===== src/rtl/serial_add_sub_pkg.sv =====
// Shared definitions for the serial adder/subtractor.
//   state_t   : FSM state encoding (IDLE / RUN / DONE)
//   clog2     : constant ceil(log2(v)) helper
//   cnt_width : digit counter width, never less than one bit
package serial_add_sub_pkg;

  typedef enum logic [1:0] {
    ST_IDLE = 2'd0,
    ST_RUN  = 2'd1,
    ST_DONE = 2'd2
  } state_t;

  function automatic int clog2(input int v);
    int r;
    r = 0;
    for (int x = v - 1; x > 0; x = x >> 1) begin
      r++;
    end
    return r;
  endfunction

  function automatic int cnt_width(input int n);
    return (clog2(n) < 1) ? 1 : clog2(n);
  endfunction

endpackage


===== src/rtl/serial_add_sub_digit_adder.sv =====
// DIGIT-bit ripple chain of full-adder cells (purely combinational).
//   x, y     : digit operands
//   cin      : carry into bit 0
//   s        : digit sum
//   cout     : carry out of the top bit
//   c_msb_in : carry into the top bit (used for signed overflow)
module digit_adder #(
  parameter int DIGIT = 4
) (
  input  logic [DIGIT-1:0] x,
  input  logic [DIGIT-1:0] y,
  input  logic             cin,
  output logic [DIGIT-1:0] s,
  output logic             cout,
  output logic             c_msb_in
);

  logic [DIGIT:0] c;

  assign c[0] = cin;

  for (genvar i = 0; i < DIGIT; i++) begin : g_fa
    assign s[i]   = x[i] ^ y[i] ^ c[i];
    assign c[i+1] = (x[i] & y[i]) | (c[i] & (x[i] ^ y[i]));
  end

  assign cout     = c[DIGIT];
  assign c_msb_in = c[DIGIT-1];

endmodule


===== src/rtl/serial_add_sub.sv =====
// Multi-cycle adder/subtractor: one DIGIT-bit digit per clock, LSB first,
// carry registered between digits. WIDTH/DIGIT cycles per operation.
//   clk, reset : rising-edge clock, synchronous active-high reset
//   start      : request an operation (sampled only when not busy)
//   sub        : 0 = a+b, 1 = a-b (sampled with start)
//   a, b       : operands (sampled with start)
//   busy       : operation in progress
//   done       : one-cycle pulse, result/co/ovf updated in this cycle
//   result     : sum/difference modulo 2^WIDTH
//   co         : carry out of the MSB (for sub, 1 = no borrow)
//   ovf        : two's-complement overflow
//
// Handshake: start is a level sampled on a rising edge while the block is
// in IDLE or DONE; busy rises the following cycle and stays high for
// WIDTH/DIGIT cycles, then done pulses for exactly one cycle. result, co and
// ovf only change on that completion edge (or reset).
module serial_add_sub
  import serial_add_sub_pkg::*;
#(
  parameter int WIDTH = 16,
  parameter int DIGIT = 4
) (
  input  logic             clk,
  input  logic             reset,
  input  logic             start,
  input  logic             sub,
  input  logic [WIDTH-1:0] a,
  input  logic [WIDTH-1:0] b,
  output logic             busy,
  output logic             done,
  output logic [WIDTH-1:0] result,
  output logic             co,
  output logic             ovf
);

  localparam int N  = WIDTH / DIGIT;
  localparam int CW = cnt_width(N);
  localparam logic [CW-1:0] LAST = CW'(N - 1);

  if (WIDTH < 2 || DIGIT < 1 || DIGIT > WIDTH || (WIDTH % DIGIT) != 0) begin : g_bad_params
    $error("serial_add_sub: illegal WIDTH/DIGIT combination");
  end

  state_t           state;
  logic [CW-1:0]    cnt;
  logic [WIDTH-1:0] op_a;
  logic [WIDTH-1:0] op_b;
  logic [WIDTH-1:0] acc;
  logic [WIDTH-1:0] acc_next;
  logic             carry;

  logic [DIGIT-1:0] dsum;
  logic             dcout;
  logic             dcmsb;

  digit_adder #(.DIGIT(DIGIT)) u_slice (
    .x        (op_a[DIGIT-1:0]),
    .y        (op_b[DIGIT-1:0]),
    .cin      (carry),
    .s        (dsum),
    .cout     (dcout),
    .c_msb_in (dcmsb)
  );

  // New digit enters at the top; after N shifts the LSB digit sits at bit 0.
  // Written as a shift of the concatenation so DIGIT == WIDTH needs no
  // special case (the accumulator is then simply replaced by dsum).
  assign acc_next = WIDTH'({dsum, acc} >> DIGIT);

  always_ff @(posedge clk) begin
    if (reset) begin
      state  <= ST_IDLE;
      busy   <= 1'b0;
      done   <= 1'b0;
      result <= '0;
      co     <= 1'b0;
      ovf    <= 1'b0;
      cnt    <= '0;
      op_a   <= '0;
      op_b   <= '0;
      acc    <= '0;
      carry  <= 1'b0;
    end else begin
      case (state)
        // DONE behaves like IDLE for accepting start (back-to-back ops).
        ST_IDLE, ST_DONE: begin
          done <= 1'b0;
          if (start) begin
            op_a  <= a;
            op_b  <= sub ? ~b : b;
            carry <= sub;           // +1 completes the two's complement of b
            cnt   <= '0;
            busy  <= 1'b1;
            state <= ST_RUN;
          end else begin
            state <= ST_IDLE;
          end
        end
        ST_RUN: begin
          carry <= dcout;
          acc   <= acc_next;
          op_a  <= op_a >> DIGIT;
          op_b  <= op_b >> DIGIT;
          if (cnt == LAST) begin
            result <= acc_next;
            co     <= dcout;
            ovf    <= dcmsb ^ dcout;  // last digit's top bit is the word MSB
            busy   <= 1'b0;
            done   <= 1'b1;
            state  <= ST_DONE;
          end else begin
            cnt <= cnt + 1'b1;
          end
        end
        default: begin
          busy  <= 1'b0;
          done  <= 1'b0;
          state <= ST_IDLE;
        end
      endcase
    end
  end

endmodule


===== config.mk =====
export PLATFORM = ihp-sg13g2
export DESIGN_NAME = serial_add_sub
export DESIGN_NICKNAME = d
export VERILOG_FILES = /design/src/rtl/serial_add_sub_pkg.sv /design/src/rtl/serial_add_sub_digit_adder.sv /design/src/rtl/serial_add_sub.sv
export SDC_FILE = /design/constraint.sdc
export NUM_CORES = 1
export LEC_CHECK = 0
export BUFFER_PORTS_ARGS = -buffer_cell sg13g2_buf_2
export CORE_UTILIZATION = 50
export DETAILED_ROUTE_END_ITERATION = 7
export PLACE_DENSITY = 0.78
export SLEW_MARGIN = 20
export SYNTH_ARGS = -nofsm -noshare
export SYNTH_HDL_FRONTEND = slang
export SYNTH_SLANG_ARGS = --single-unit

===== constraint.sdc =====
create_clock -name clk -period 1.1 [get_ports clk]
set_clock_uncertainty 0.1 [all_clocks]
set_input_delay 0.22 -clock clk [delete_from_list [all_inputs] [get_ports clk]]
set_output_delay 0.22 -clock clk [all_outputs]
set_load 0.005 [all_outputs]

===== ihp-sg13g2_excerpts/config.mk =====
# From ihp-sg13g2/config.mk (excerpt)
# A value set with ?= is a default, which the design's own settings replace.
export DONT_USE_CELLS += \
sg13g2_lgcp_1 \
sg13g2_sighold \
sg13g2_slgcp_1 \
sg13g2_dfrbp_2
export CORE_MARGIN ?= 17.5
export PLACE_DENSITY ?= 0.65
export MIN_ROUTING_LAYER    ?= Metal2
export MAX_ROUTING_LAYER    ?= Metal5

===== ihp-sg13g2_excerpts/tech.lef =====
# From ihp-sg13g2/lef/sg13g2_tech.lef (excerpt)
LAYER Metal2
  TYPE ROUTING ;
  DIRECTION VERTICAL ;
  PITCH 0.48 ;
  WIDTH 0.20 ;
END Metal2
LAYER Metal3
  TYPE ROUTING ;
  DIRECTION HORIZONTAL ;
  PITCH 0.42 ;
  WIDTH 0.20 ;
END Metal3
LAYER Metal4
  TYPE ROUTING ;
  DIRECTION VERTICAL ;
  PITCH 0.48 ;
  WIDTH 0.20 ;
END Metal4
LAYER Metal5
  TYPE ROUTING ;
  DIRECTION HORIZONTAL ;
  PITCH 0.42 ;
  WIDTH 0.20 ;
END Metal5
# From ihp-sg13g2/lef/sg13g2_stdcell.lef (excerpt)
SITE CoreSite
  CLASS CORE ;
  SIZE 0.48 BY 3.78 ;
END CoreSite

===== ihp-sg13g2_excerpts/setRC.tcl =====
# From ihp-sg13g2/setRC.tcl (excerpt)
# kohm/um and pF/um, for estimates until the routed wires are extracted.
set_layer_rc -layer Metal2 -resistance 2.53519E-03 -capacitance 1.69121E-04
set_layer_rc -layer Metal3 -resistance 1.54329E-03 -capacitance 1.82832E-04
set_layer_rc -layer Metal4 -resistance 6.31424E-04 -capacitance 1.66454E-04
set_layer_rc -layer Metal5 -resistance 6.84051E-04 -capacitance 8.57431E-05
set_wire_rc -signal -resistance 2.07259E-03 -capacitance 1.73072E-04
set_wire_rc -clock -resistance 2.48603E-03 -capacitance 1.44812E-04

===== ihp-sg13g2_excerpts/cells.lib =====
/* Excerpt of the cell library that the flow read, with its values unchanged. It holds, for a
   selection of cell families, the type with the most total area after synthesis of the first run.
   It also covers part of the worst setup path after layout of the first run. Some of that path's
   arcs have their delay table, in full. Everything else is left out. */
/* ihp-sg13g2/lib/sg13g2_stdcell_typ_1p20V_25C.lib */
library (sg13g2_stdcell_typ_1p20V_25C) {
  delay_model : table_lookup;
  capacitive_load_unit (1,pf);
  leakage_power_unit : "1pW";
  time_unit : "1ns";
  voltage_unit : "1V";
  nom_temperature : 25;
  nom_voltage : 1.2;
  operating_conditions (sg13g2_stdcell_typ_1p20V_25C) {
    process : 1;
    temperature : 25;
    voltage : 1.2;
  }
  lu_table_template (TIMING_DELAY_7x7ds1) {
    variable_1 : input_net_transition;
    variable_2 : total_output_net_capacitance;
  }
  cell (sg13g2_a21oi_1) {
    area : 9.072;
    cell_leakage_power : 114.477;
    pin (Y) {
      direction : "output";
      function : "!((A1*A2)+B1)";
    }
    pin (A1) {
      direction : "input";
      capacitance : 0.00301392;
      rise_capacitance : 0.00298592;
      fall_capacitance : 0.00304192;
    }
    pin (A2) {
      direction : "input";
      capacitance : 0.00304949;
      rise_capacitance : 0.00309582;
      fall_capacitance : 0.00300316;
    }
    pin (B1) {
      direction : "input";
      capacitance : 0.00287829;
      rise_capacitance : 0.0029488;
      fall_capacitance : 0.00280779;
    }
  }
  cell (sg13g2_buf_1) {
    area : 7.2576;
    cell_leakage_power : 110.317;
    pin (X) {
      direction : "output";
      function : "A";
    }
    pin (A) {
      direction : "input";
      capacitance : 0.00226339;
      rise_capacitance : 0.00229273;
      fall_capacitance : 0.00223405;
    }
  }
  cell (sg13g2_buf_2) {
    area : 9.072;
    pin (X) {
      direction : "output";
      function : "A";
      timing () {
        related_pin : "A";
        timing_sense : positive_unate;
        timing_type : combinational;
        cell_fall (TIMING_DELAY_7x7ds1) {
          index_1 ("0.0186, 0.0966, 0.174, 0.3294, 0.6408, 1.263, 2.5074");
          index_2 ("0.001, 0.0468, 0.078, 0.1296, 0.216, 0.36, 0.6");
          values ( \
            "0.0610477, 0.122568, 0.157706, 0.215185, 0.311077, 0.470558, 0.736255", \
            "0.0973287, 0.160149, 0.195372, 0.252816, 0.348678, 0.508213, 0.773823", \
            "0.121182, 0.185907, 0.221283, 0.278717, 0.374545, 0.533945, 0.799671", \
            "0.154834, 0.224317, 0.259635, 0.317004, 0.4127, 0.572011, 0.837483", \
            "0.200369, 0.278554, 0.314848, 0.371552, 0.466412, 0.625818, 0.890958", \
            "0.25536, 0.348347, 0.386094, 0.442896, 0.537948, 0.696205, 0.961124", \
            "0.323575, 0.436744, 0.478766, 0.539276, 0.635419, 0.794093, 1.05872" \
          );
        }
      }
    }
    pin (A) {
      direction : "input";
      capacitance : 0.00261926;
      rise_capacitance : 0.002663;
      fall_capacitance : 0.00257552;
    }
  }
  cell (sg13g2_dfrbpq_1) {
    area : 48.9888;
    cell_leakage_power : 510.516;
    pin (Q) {
      direction : "output";
      function : "IQ";
    }
    pin (CLK) {
      direction : "input";
      capacitance : 0.00276968;
      rise_capacitance : 0.00296935;
      fall_capacitance : 0.00253673;
    }
    pin (D) {
      direction : "input";
      capacitance : 0.00141962;
      rise_capacitance : 0.00140953;
      fall_capacitance : 0.00142972;
    }
    pin (RESET_B) {
      direction : "input";
      capacitance : 0.00508666;
      rise_capacitance : 0.00509659;
      fall_capacitance : 0.00507838;
    }
    ff (IQ,IQN) {
      clear : "RESET_B'";
      clocked_on : "CLK";
      next_state : "D";
    }
  }
  cell (sg13g2_dfrbpq_2) {
    area : 50.8032;
    pin (Q) {
      direction : "output";
      function : "IQ";
      timing () {
        related_pin : "CLK";
        timing_sense : non_unate;
        timing_type : rising_edge;
        cell_rise (TIMING_DELAY_7x7ds1) {
          index_1 ("0.0186, 0.0966, 0.174, 0.3294, 0.6408, 1.263, 2.5074");
          index_2 ("0.001, 0.0468, 0.078, 0.1296, 0.216, 0.36, 0.6");
          values ( \
            "0.167479, 0.239245, 0.282804, 0.354412, 0.474129, 0.673521, 1.006", \
            "0.205028, 0.276785, 0.320311, 0.392013, 0.511729, 0.711206, 1.04357", \
            "0.230715, 0.302456, 0.345941, 0.417511, 0.537241, 0.736556, 1.0695", \
            "0.269105, 0.340814, 0.384362, 0.455974, 0.575667, 0.774967, 1.10725", \
            "0.3243, 0.396061, 0.439583, 0.511148, 0.630938, 0.830225, 1.16242", \
            "0.400433, 0.47233, 0.515871, 0.587529, 0.707205, 0.906748, 1.23883", \
            "0.502744, 0.575123, 0.618683, 0.690349, 0.810033, 1.00941, 1.34157" \
          );
        }
      }
    }
    pin (CLK) {
      direction : "input";
      capacitance : 0.00277906;
      rise_capacitance : 0.00297907;
      fall_capacitance : 0.00254571;
    }
    pin (D) {
      direction : "input";
      capacitance : 0.00142328;
      rise_capacitance : 0.00141333;
      fall_capacitance : 0.00143324;
    }
    pin (RESET_B) {
      direction : "input";
      capacitance : 0.00513072;
      rise_capacitance : 0.00514108;
      fall_capacitance : 0.00512209;
    }
    ff (IQ,IQN) {
      clear : "RESET_B'";
      clocked_on : "CLK";
      next_state : "D";
    }
  }
  cell (sg13g2_nand2_1) {
    area : 7.2576;
    cell_leakage_power : 81.2456;
    pin (Y) {
      direction : "output";
      function : "!(A*B)";
    }
    pin (A) {
      direction : "input";
      capacitance : 0.00288593;
      rise_capacitance : 0.00292764;
      fall_capacitance : 0.00284422;
    }
    pin (B) {
      direction : "input";
      capacitance : 0.00297812;
      rise_capacitance : 0.00309603;
      fall_capacitance : 0.0028602;
    }
  }
  cell (sg13g2_xor2_1) {
    area : 14.5152;
    cell_leakage_power : 184.817;
    pin (X) {
      direction : "output";
      function : "(A^B)";
    }
    pin (A) {
      direction : "input";
      capacitance : 0.00574527;
      rise_capacitance : 0.00581365;
      fall_capacitance : 0.00567688;
    }
    pin (B) {
      direction : "input";
      capacitance : 0.00513561;
      rise_capacitance : 0.00521677;
      fall_capacitance : 0.00505445;
    }
  }
}

# == Word level (Yosys, flattened, before mapping) ==
# Index checks and enable logic that the tools add are counted.
# word_totals
output_inout_bits,20
input_bits,36
regBits,73
wordCells,65
# classes
n_reduce_logical,8
bitwise,23
n_mux,16
eq_ne,6
add_sub_neg,1
# ops
operator,count
$pmux 16 s2,2
$mux 16,3
$not 16->16,1
$xor 1x1->1,9
$and 1x1->1,8
$pmux 2 s2,2
$mux 2,3
$ne 2x2->1 const B,3
$reduce_and 2->1,3
$eq 2x2->1 const B,2
$mux 1,4
$or 1x1->1,4
$pmux 1 s2,2
$reduce_or 2->1,2
$reduce_and 3->1,1
$add 2x1->2 const B,1
$eq 2x1->1 const B,1
$logic_not 2->1,1
$reduce_bool 2->1,1
$not 1->1,1

# == Logic depth before layout (Yosys ltp) ==
# Gate-level depths: netlist of the first run.
# logic_depth
depth_word,10
ltp_mapped,6
mapped_depth_nobuf,5

# == Modules after synthesis ==
# Synthesis of the first run repeated with hierarchy kept, for this count alone.
# unflattened
hier_cells,364
hier_area_um2,6269.5
# by_module_without_submodules
mod,cells_per_inst,seq_area_each_um2,area_per_inst_um2,n_inst
serial_add_sub,333,3380.2,5939.4,1
digit_adder,31,0.0,330.1,1

# == Worst setup path after synthesis of the first run ==
# Ideal clock, no wire load.
# synth_timing
path_type,register to register
start,register op_a[0]
end,register ovf
t_arrival_ps,829
required_time_ps,874
setup_slack_ps,45
setup_ps,126
n_path_buf,1
path_stages_with_launch,7
synth_period_minus_slack_ps,1055
path_cell_list,dfrbpq_1 -> a21oi_2 -> or3_1 -> buf_4 -> a21o_2 -> and3_1 -> nor3_2
# synth_between
elab_chain_cells,10
word_cells_on_any_way,11
classes_between,bitwise: 11
# synth_lines
item,line_no,rtl
from (decl),serial_add_sub.sv:46,logic [WIDTH-1:0] op_a;
from (signal assigned),serial_add_sub.sv:102,op_a <= op_a >> DIGIT;
$xor 1x1->1,serial_add_sub_digit_adder.sv:24,assign c[i+1] = (x[i] & y[i]) | (c[i] & (x[i] ^ y[i]));
$and 1x1->1,serial_add_sub_digit_adder.sv:24,
$or 1x1->1 (*),serial_add_sub_digit_adder.sv:24,
$and 1x1->1 (*),serial_add_sub_digit_adder.sv:24,
$or 1x1->1 (*),serial_add_sub_digit_adder.sv:24,
$and 1x1->1 (*),serial_add_sub_digit_adder.sv:24,
$or 1x1->1 (*),serial_add_sub_digit_adder.sv:24,
$and 1x1->1,serial_add_sub_digit_adder.sv:24,
$or 1x1->1,serial_add_sub_digit_adder.sv:24,
$xor 1x1->1 (*),serial_add_sub.sv:107,ovf <= dcmsb ^ dcout;
to (signal assigned),serial_add_sub.sv:107,
to (decl),serial_add_sub.sv:33,output logic ovf
# Mark *: on every way between the ends. The rest lies on a longest branch, timed or not.
# A chain may end at the register's enable or synchronous reset.

# == Worst setup path in the final report of the first run ==
# layout_timing
start,register op_a[0]
end,register result[15]
# layout_between
elab_chain_cells,8
word_cells_on_any_way,9
classes_between,bitwise: 9
# layout_lines
item,line_no,rtl
$xor 1x1->1,serial_add_sub_digit_adder.sv:24,
$and 1x1->1,serial_add_sub_digit_adder.sv:24,
$or 1x1->1 (*),serial_add_sub_digit_adder.sv:24,
$and 1x1->1 (*),serial_add_sub_digit_adder.sv:24,
$or 1x1->1 (*),serial_add_sub_digit_adder.sv:24,
$and 1x1->1 (*),serial_add_sub_digit_adder.sv:24,
$or 1x1->1 (*),serial_add_sub_digit_adder.sv:24,
$xor 1x1->1 (*),serial_add_sub_digit_adder.sv:23,assign s[i] = x[i] ^ y[i] ^ c[i];
to (signal assigned),serial_add_sub.sv:105,result <= acc_next;
to (decl),serial_add_sub.sv:31,"output logic [WIDTH-1:0] result,"
# Marks and branches as above.

# == Use of the excerpt's cells after synthesis of the first run ==
# synth_cells_by_type
lib_cell,count,area_um2
dfrbpq_1,69,3380.2
nand2_1,81,587.9
a21oi_1,59,535.2
xor2_1,18,261.3
buf_1,14,101.6
buf_2,6,54.4
types not in the excerpt (25),101,1098.2
all cells,348,6018.9

# == Slew, load and delay along the final worst setup path of the first run ==
# Extracted parasitics: loads include the wires, and delays are computed at the effective capacitance, not at the whole load.
# layout_launch
path_type,register to register
launch_clock_arrival_ns,0.3302
# layout_path_arcs
lib_cell,pins,edges,wire_delay_in_ns,input_slew_ns,fanout,output_load_pF,cell_delay_ns,out_arrival_ns
dfrbpq_2,CLK -> Q,rise -> rise,0.0000,0.0342,4,0.0206,0.2055,0.5357
nor2_1,B -> Y,rise -> fall,0.0002,0.0539,1,0.0052,0.0434,0.5793
or3_1,B -> X,fall -> fall,0.0001,0.0319,3,0.0129,0.1727,0.7521
buf_2,A -> X,fall -> fall,0.0001,0.0633,4,0.0208,0.1086,0.8608
a21oi_2,A1 -> Y,fall -> rise,0.0001,0.0444,3,0.0179,0.1017,0.9627
nor4_1,C -> Y,rise -> fall,0.0002,0.0996,1,0.0038,0.0686,1.0314
nor3_1,B -> Y,fall -> rise,0.0000,0.0532,1,0.0040,0.1090,1.1405
# layout_capture
t_arrival_ns,1.1405
required_time_ns,1.1957
setup_slack_ns,0.0552

==> results.md, run 1 <==
* Status: finished, violations left
* Failing checks: fanout limit
* Distinct cells, synth at 31
* Commonest non-fill, non-tap cell in the layout: nand2_1
* Diodes inserted at 0
* Vias per Instance at 5.32
* Tmin final at 1.04 ns
* Worst vdd ir at 12.8 mV
* Tapcells at 0
* P per Cell Area at 738 nW/um^2
* Dpl hpwl at 8660 um
* Placed Area at 7240 um^2
* Clock transition at path regs at 0.03 ns
* First-pass GRT wire length at 18,600 um
* RePlAce Congestion at 0.505
* Share of cells above drive strength 1 at 21.5%
* Pin count of the biggest net entering global routing at 17
* DR vias at 2,868
* PortBufs at 55
* Routed Antenna Nets at 0
* TritonCTS Sinks at 69
* Switching Fraction at 17.1%
* I/O pin cnt at 56
* Post-synthesis simple-gate area fraction at 15.7%
* Final Hold Vio Count at 0
* Die Y at 145 um
* Worst-Margin Slew at 0.189 ns
* Place WS at -0.278 ns
* Comb power frac at 8.0%
* Mapped Avg Cell Area at 17.3 um^2
* Inserted Clock Buffers at 17
* Critical path fanouts, max at 4
* Most frequent cells in the layout: nand2_1 (80), buf_2 (70), tiehi (69)
* WL/cell at 20.9 um
* Initial DRC Count at 157
* Fin Setup TNS at 0 ns
* NetSw at 1.00 mW
* Setup crit start kind: register
* First drt pass iteration count at 4
* Post-synthesis cell area at 6020 um^2
* Final net count at 566
* Synth area leader: dfrbpq_1
* Register area share after synthesis at 56.2%
* Initial antenna violation count at 0
* Ranking of synthesized cells by area: dfrbpq_1 (56%), nand2_1 (9.8%), a21oi_1 (8.9%)
* Crit. End Element: register
* Final WS setup at 0.0552 ns
* Yosys warning count at 1
* Final wirelength at 11,300 um
* Starting Density at 52.0%
* Flop pwr share at 60.8%
* Max_slew headroom at 92.5%
* # rows at 28
* Final Max Slew Viols at 0
* Mux contribution to synthesized area at 0%
* Gr ovfl total at 0
* Area Overhead vs Synth at 32.1%
* Synthesized-area fraction occupied by xor and xnor cells at 5.31%
* Die Area at 20,900 um^2
* Fmax at 957 MHz
* FF-to-FF Start: op_a[0]
* Compound-Gate Fraction of Synth Area at 17.7%
* Top-area cell type share of the netlist area at 56.2%
* Cell-internal power at 4.87 mW
* Final Cell Area at 7950 um^2
* Syn Inst Count at 348
* Final worst-path cycle share at 95.0%
* CTS tree: built
* Drt drc at 0
* CP Class: register to register
* Worst min path class: input pin to register
* Leakage at 270 nW
* Max cap viols at 0
* Seq cells post-synth at 69
* Skew-Pair Late Insertion Delay at 0.33 ns
* CTS Buffer Depth at 2
* Vias in the first global route at 3,025
* Required time worst endpoint at 1.20 ns
* Clk pwr share at 31.2%
* Core area at 11,600 um^2
* Hold path start: a[0]
* GRT Resource Usage Total at 7.70%
* Final hold slack at 0.0169 ns
* H-Tree Level Count at 4
* Largest family of logic cells by synthesized area: compound AO/OA/AOI/OAI gates
* Setup Viol. Count Final at 0
* Die width at 145 um
* Number of max-fanout violations in the final report at 1
* Clk root buf: buf_4
* CP startpoint: op_a[0]
* WP data arrival at 1.14 ns
-- routing by layer --
metal / track usage, % / wire length (um) / vias to the layer above
Metal2: 20.7 / 6400 / 1248
Metal4: 0.153 / 422 / 0
Metal3: 11.2 / 4450 / 65
Metal5: 0 / 0 / -
Metal1: - / - / 1555
-- cells by family (layout without fill, tap and decap cells) --
logic type,Yosys count,count (layout)
buf+inv,30,153
xor+xnor,22,22
flops,69,69
simple gates,119,119
compound gates,107,107
other cells,1,69
-- cell type report --
cell class	instances	area [um^2]
Sequential cell	69	3390
Timing Repair Buffer	121	1250
Tie cell	69	501
Clock buffer	17	392
Fill cell	583	3630
Multi-Input combinational cell	248	2350
Inverter	4	21.8
Clock inverter	11	59.9
-- synth_stat cells, drive strengths merged --
cell / instances
nand2: 82
or3: 1
dfrbpq: 69
nor3: 6
and2: 2
o21ai: 7
or2: 1
nand2b: 2
nor4: 2
a21oi: 62
nor2b: 2
inv: 4
xnor2: 4
and3: 1
nor2: 16
tiehi: 1
nand4: 1
buf: 26
a21o: 4
a22oi: 34
nand3: 3
xor2: 18
-- power by group through the flow --
stage | clock (mW) | combinational, mW | sequential [mW]
6_report | 1.83 | 0.468 | 3.57
5_1_grt | 2.00 | 0.522 | 3.58
4_1_cts | 1.87 | 0.440 | 3.57
3_5_place_dp | 0 | 0.415 | 3.61
2_1_floorplan | 0 | 0.281 | 3.59
3_3_place_gp | 0 | 0.401 | 3.60
-- worst paths after layout --
check	to	slack, ns	depth (start not counted)
setup / recovery	result[15]	0.06	6
hold / removal	op_a[0]	0.02	3
setup reg to reg	result[15]	0.06	6
hold reg to reg	result[0]	0.19	2
-- sequential cells by signal (all words and copies together) (netlist names) --
name,cells
result,16
cnt,2
co,1
state,2
carry,1
busy,1
op_a,16
acc,12
ovf,1
done,1
op_b,16
-- critical path, cell delays in order (launching register included) --
cell	delay, ns
dfrbpq_2	0.21
nor2_1	0.04
or3_1	0.17
buf_2	0.11
a21oi_2	0.10
nor4_1	0.07
nor3_1	0.11
-- repair_timing --
item / CTS / global route
hold endpoints to repair: 12 / 1
hold buffers: 10 / 1
pin swaps: 0 / 2
setup buffers: 0 / 2
gates resized for setup: 3 / 18
setup endpoints to repair: 14 / 49
-- metrics by stage --
stage	utilization [%]	total power, mW	std cells
3_3_place_gp	62.2	4.00	494
5_1_grt	68.7	6.10	539
3_5_place_dp	62.5	4.02	499
6_report	68.7	5.87	539
2_1_floorplan	-	3.87	416
4_1_cts	67.8	5.88	536
(Power assumes the default switching activity.)
==> run 2, diff against run 1 <==
- SYNTH_HIERARCHICAL: default -> 1
==> results.md, run 2 <==
* Vias in the first global route at 3,234
* Comb power frac at 8.9%
* First drt pass iteration count at 4
* First-pass GRT wire length at 19,700 um
* Switching Fraction at 17.7%
* GRT Metal2 Usage at 22.4%
* Die Y at 147 um
* Die Area at 21,600 um^2
* Syn Inst Count at 364
* I/O pin cnt at 56
* Worst vdd ir at 12.1 mV
* Tapcells at 0
* Ranking of synthesized cells by area: dfrbpq_1 (54%), a21oi_1 (10%), nand3_1 (7.2%)
* Final net count at 602
* Worst-Margin Slew at 0.192 ns
* # rows at 29
* Inserted Clock Buffers at 17
* Initial antenna violation count at 0
* Leakage at 290 nW
* Skew-Pair Late Insertion Delay at 0.34 ns
* Cell-internal power at 4.89 mW
* R2r setup slk at -0.08 ns
* Worst setup path end: ovf
* Top-area cell type share of the netlist area at 53.9%
* Critical path fanouts, max at 3
* Setup Viol. Count Final at 6
* FF-to-FF End: ovf
* Mapped Avg Cell Area at 17.2 um^2
* Tmin final at 1.18 ns
* Initial DRC Count at 174
* Required time worst endpoint at 1.22 ns
* Final worst-path cycle share at 107%
* Final Max Slew Viols at 0
* Placed Area at 7590 um^2
* WL/cell at 20.8 um
* Commonest non-fill, non-tap cell in the layout: a21oi_1
* CP startpoint: carry
* Max_slew headroom at 92.3%
* Routed Antenna Nets at 0
* Largest registers: op_a x16, op_b x16, result x16
* CTS tree: built
* GR Util Metal3 at 10.7%
* Final wirelength at 12,000 um
* Post-synthesis cell area at 6270 um^2
* Seq cells post-synth at 69
* RePlAce Congestion at 0.513
* Gr ovfl total at 0
* Worst min path class: input pin to register
* Failing checks: fanout limit, setup timing
* Flop pwr share at 60.2%
* Distinct cells, synth at 23
* Most common cell in the netlist: a21oi_1
* Synth cell count leaders: a21oi_1 (70), dfrbpq_1 (69), nand3_1 (50), nand2_1 (35), a22oi_1 (27)
* Power, Total at 5.94 mW
* Synth area leader: dfrbpq_1
* Final Hold Vio Count at 0
* Max cap viols at 0
* Clock transition at path regs at 0.03 ns
* GR peak layer: Metal2
* Clk pwr share at 31.0%
* Yosys warning count at 4
* Main synth FF type: dfrbpq_1
* Dpl hpwl at 8980 um
* Fmax at 846 MHz
* DR vias at 3,133
* Share of cells above drive strength 1 at 18.8%
* Core area at 12,200 um^2
* FF-to-FF Start: carry
* H-Tree Level Count at 4
* Starting Density at 51.4%
* Setup crit start kind: register
* Final Cell Area at 8280 um^2
* WP data arrival at 1.30 ns
* RSZ-0062 raised after global routing: yes
* FILL cells at 614
* Path depth of the worst reg2reg path at 7
* P per Cell Area at 717 nW/um^2
* Area Overhead vs Synth at 32.1%
* Most frequent cells in the layout: a21oi_1 (70), tiehi (69), buf_2 (69)
* TritonCTS Sinks at 69
* Pin count of the biggest net entering global routing at 17
* Crit. End Element: register
* Number of max-fanout violations in the final report at 1
* Diodes inserted at 0
* Status: finished, violations left
* CP Class: register to register
* PortBufs at 55
* Drt drc at 0
* Final WS setup at -0.0823 ns
* Die width at 147 um
* NetSw at 1.05 mW
* Clk root buf: buf_4
* CTS Buffer Depth at 2
* GRT Resource Usage Total at 7.97%
* Metal4 usage at 0.256%
* Vias per Instance at 5.45
* Register area share after synthesis at 53.9%
## run 2: cell types whose count changed after synthesis, sizes merged, moves of 2 or more
cell | before | now
a21oi | 62 | 70
a221oi | 0 | 2
a22oi | 34 | 27
buf | 26 | 36
nand2 | 82 | 35
nand3 | 3 | 50
nor2 | 16 | 6
nor4 | 2 | 0
o21ai | 7 | 24
xnor2 | 4 | 7
## run 2: per-stage QoR
step / cells / util, % / setup slack [ns] / hold slack (ns) / TNS (ns)
after detailed placement: 534 / 62.2 / -0.0869 / 0.195 / -0.247
after CTS: 571 / 67.2 / -0.0698 / 0.00401 / -0.205
after global routing: 575 / 67.9 / -0.164 / 0.00180 / -1.01
final: 575 / 67.9 / -0.0823 / 0.0160 / -0.243
after floorplan: 432 / - / -0.0903 / 0.176 / -0.0903
after global placement: 534 / 62.2 / -0.0200 / 0.189 / -0.0387
## run 2: worst min-delay path by stage
stage                   from   endpoint  slack, ns  cells after the start
detailed placement    acc[7]     acc[7]       0.19                      2
global placement      acc[5]  result[1]       0.19                      2
global route            a[9]    op_a[9]      0.002                      3
finish                 b[15]   op_b[15]       0.02                      4
CTS                     a[4]    op_a[4]      0.004                      3
floorplan           op_b[13]   op_b[13]       0.18                      2
## run 2: area by class of cell
| class | instances | area (um^2) | area share, % |
|---|---|---|---|
| Sequential cell | 69 | 3390 | 40.9 |
| Multi-Input combinational cell | 255 | 2480 | 29.9 |
| Timing Repair Buffer | 151 | 1450 | 17.5 |
| Tie cell | 69 | 501 | 6.04 |
| Clock buffer | 17 | 392 | 4.73 |
| Clock inverter | 11 | 59.9 | 0.723 |
| Inverter | 3 | 16.3 | 0.197 |
## run 2: repair_timing
action | 4_1_cts | 5_1_grt
setup endpoints to repair | 9 | 44
hold endpoints to repair | 9 | 2
hold buffers | 9 | 2
setup buffers | 0 | 2
pin swaps | 2 | 4
gates resized for setup | 5 | 10
## run 2: worst max-delay path: stages, from the launching register on
cell      delay [ns]
dfrbpq_2        0.19
o21ai_1         0.15
a21o_1          0.16
a221oi_1        0.07
a21o_1          0.14
xor2_1          0.11
nor3_2          0.09
nor3_2          0.04
## run 2: cell families after synthesis
kind of cell,after synthesis,synth area share (%)
flops,69,53.9
buf+inv,39,6.89
xor+xnor,24,5.56
other cells,1,0.116
simple gates,104,14.0
compound gates,127,19.5
## run 2: metal layers
metal | part of all wire (%) | wire [um]
Metal5 | 0 | 0
Metal4 | 3.4 | 411
Metal3 | 38 | 4520
Metal2 | 59 | 7030
## run 2: power by group through the flow
| stage | Combinational (mW) | Sequential [mW] | Clock [mW] |
|---|---|---|---|
| floorplan | 0.327 | 3.60 | 0 |
| global placement | 0.467 | 3.60 | 0 |
| detailed placement | 0.482 | 3.61 | 0 |
| CTS | 0.509 | 3.57 | 1.88 |
| global route | 0.588 | 3.58 | 2.00 |
| finish | 0.527 | 3.58 | 1.84 |
==> run 3, diff against run 2 <==
- CORE_UTILIZATION: 50 -> 30
- PLACE_DENSITY: 0.78 -> 0.52
==> results.md, run 3 (synthesis results as in run 2) <==
* Leakage at 766 nW
* Status: finished, violations left
* P per Cell Area at 840 nW/um^2
* Hold path start: a[9]
* Largest registers: op_a x16, op_b x16, result x16
* Critical path fanouts, max at 5
* Die width at 180 um
* Worst-Margin Slew at 0.191 ns
* Clk root buf: buf_8
* Final hold slack at 0.0522 ns
* Max_slew headroom at 92.4%
* Final net count at 595
* Most frequent cells in the layout: buf_2 (73), tiehi (69), a21oi_1 (68)
* Final worst-path cycle share at 106%
* Worst min path class: input pin to register
* Gr ovfl total at 0
* Fmax at 854 MHz
* Die Area at 32,200 um^2
* Worst vdd ir at 13.6 mV
* PortBufs at 55
* Core area at 20,100 um^2
* Inserted Clock Buffers at 17
* Placed Area at 7600 um^2
* First drt pass iteration count at 4
* DR vias at 3,061
* Dpl hpwl at 9610 um
* Vias per Instance at 5.39
* Final Hold Vio Count at 0
* Initial antenna violation count at 0
* FF-to-FF Start: op_a[1]
* Failing checks: fanout limit, setup timing
* Required time worst endpoint at 1.16 ns
* Initial DRC Count at 107
* Number of max-fanout violations in the final report at 1
* Area Overhead vs Synth at 37.0%
* CTS Buffer Depth at 2
* Commonest non-fill, non-tap cell in the layout: buf_2
* Final Max Slew Viols at 0
* First-pass GRT wire length at 20,500 um
* Tmin final at 1.17 ns
* Clock transition at path regs at 0.03 ns
* Final WS setup at -0.0712 ns
* GRT Resource Usage Total at 5.60%
* Setup crit start kind: register
* RSZ-0062 raised after global routing: yes
* Skew-Pair Late Insertion Delay at 0.29 ns
* Share of cells above drive strength 1 at 20.4%
* Final wirelength at 12,600 um
* # rows at 37
* Die Y at 180 um
* Vias in the first global route at 3,320
* Crit. End Element: register
* TritonCTS Sinks at 69
* FILL cells at 1,262
* Starting Density at 31.1%
* Pin count of the biggest net entering global routing at 17
* Drt drc at 0
* WP data arrival at 1.23 ns
* H-Tree Level Count at 4
* CTS tree: built
* I/O pin cnt at 56
* Diodes inserted at 0
* Final Cell Area at 8590 um^2
* Max cap viols at 0
* Routed Antenna Nets at 0
* Tapcells at 0
* Setup Viol. Count Final at 6
* WL/cell at 22.2 um
* CP Class: register to register
* CP startpoint: op_a[1]
* RePlAce Congestion at 0.507
run 3: final cells by class:
| type | instances | area, um^2 | area share (%) |
|---|---|---|---|
| Clock inverter | 11 | 59.9 | 0.697 |
| Timing Repair Buffer | 144 | 1400 | 16.3 |
| Multi-Input combinational cell | 255 | 2470 | 28.8 |
| Tie cell | 69 | 501 | 5.83 |
| Sequential cell | 69 | 3390 | 39.5 |
| Clock buffer | 17 | 749 | 8.72 |
| Inverter | 3 | 16.3 | 0.190 |
run 3: final timing paths:
check,endpoint,slack [ns],cells past startpoint
max,ovf,-0.07,7
min reg2reg,result[1],0.20,2
max reg2reg,ovf,-0.07,7
min,op_a[9],0.05,3
run 3: through the flow:
stage | setup slack, ns | power, mW | util, % | cells | TNS (ns)
floorplan | -0.0903 | 3.92 | - | 432 | -0.0903
global placement | -0.0340 | 4.11 | 37.7 | 531 | -0.0910
detailed placement | -0.139 | 4.11 | 37.8 | 532 | -1.23
CTS | -0.0363 | 7.28 | 42.4 | 568 | -0.126
global route | -0.139 | 7.48 | 42.6 | 568 | -0.887
finish | -0.0712 | 7.22 | 42.6 | 568 | -0.233
run 3: metal layers:
layer | GRT usage, % | wire (um) | share of wire (%) | vias up
Metal5 | 0 | 0 | 0 | -
Metal4 | 0 | 103 | 0.82 | 0
Metal2 | 13.8 | 6870 | 54 | 1374
Metal1 | - | - | - | 1672
Metal3 | 9.05 | 5630 | 45 | 15
run 3: worst max-delay path, stage by stage, from the launching register on:
cell,delay (ns)
dfrbpq_2,0.20
a22oi_1,0.09
a21o_1,0.15
a221oi_1,0.13
a21o_1,0.13
xor2_1,0.12
nor3_1,0.05
nor3_1,0.08
run 3: what timing repair did:
action | in CTS | in global routing
hold endpoints to repair | 4 | 0
resized for setup | 6 | 15
endpoints found under the setup margin | 13 | 28
setup buffers | 4 | 1
hold buffers | 4 | 0
pin swaps | 5 | 9
run 3: power breakdown:
part	internal, mW	switching, mW
sequential	3.53	0.0421
clock	2.20	0.899
combinational	0.242	0.298
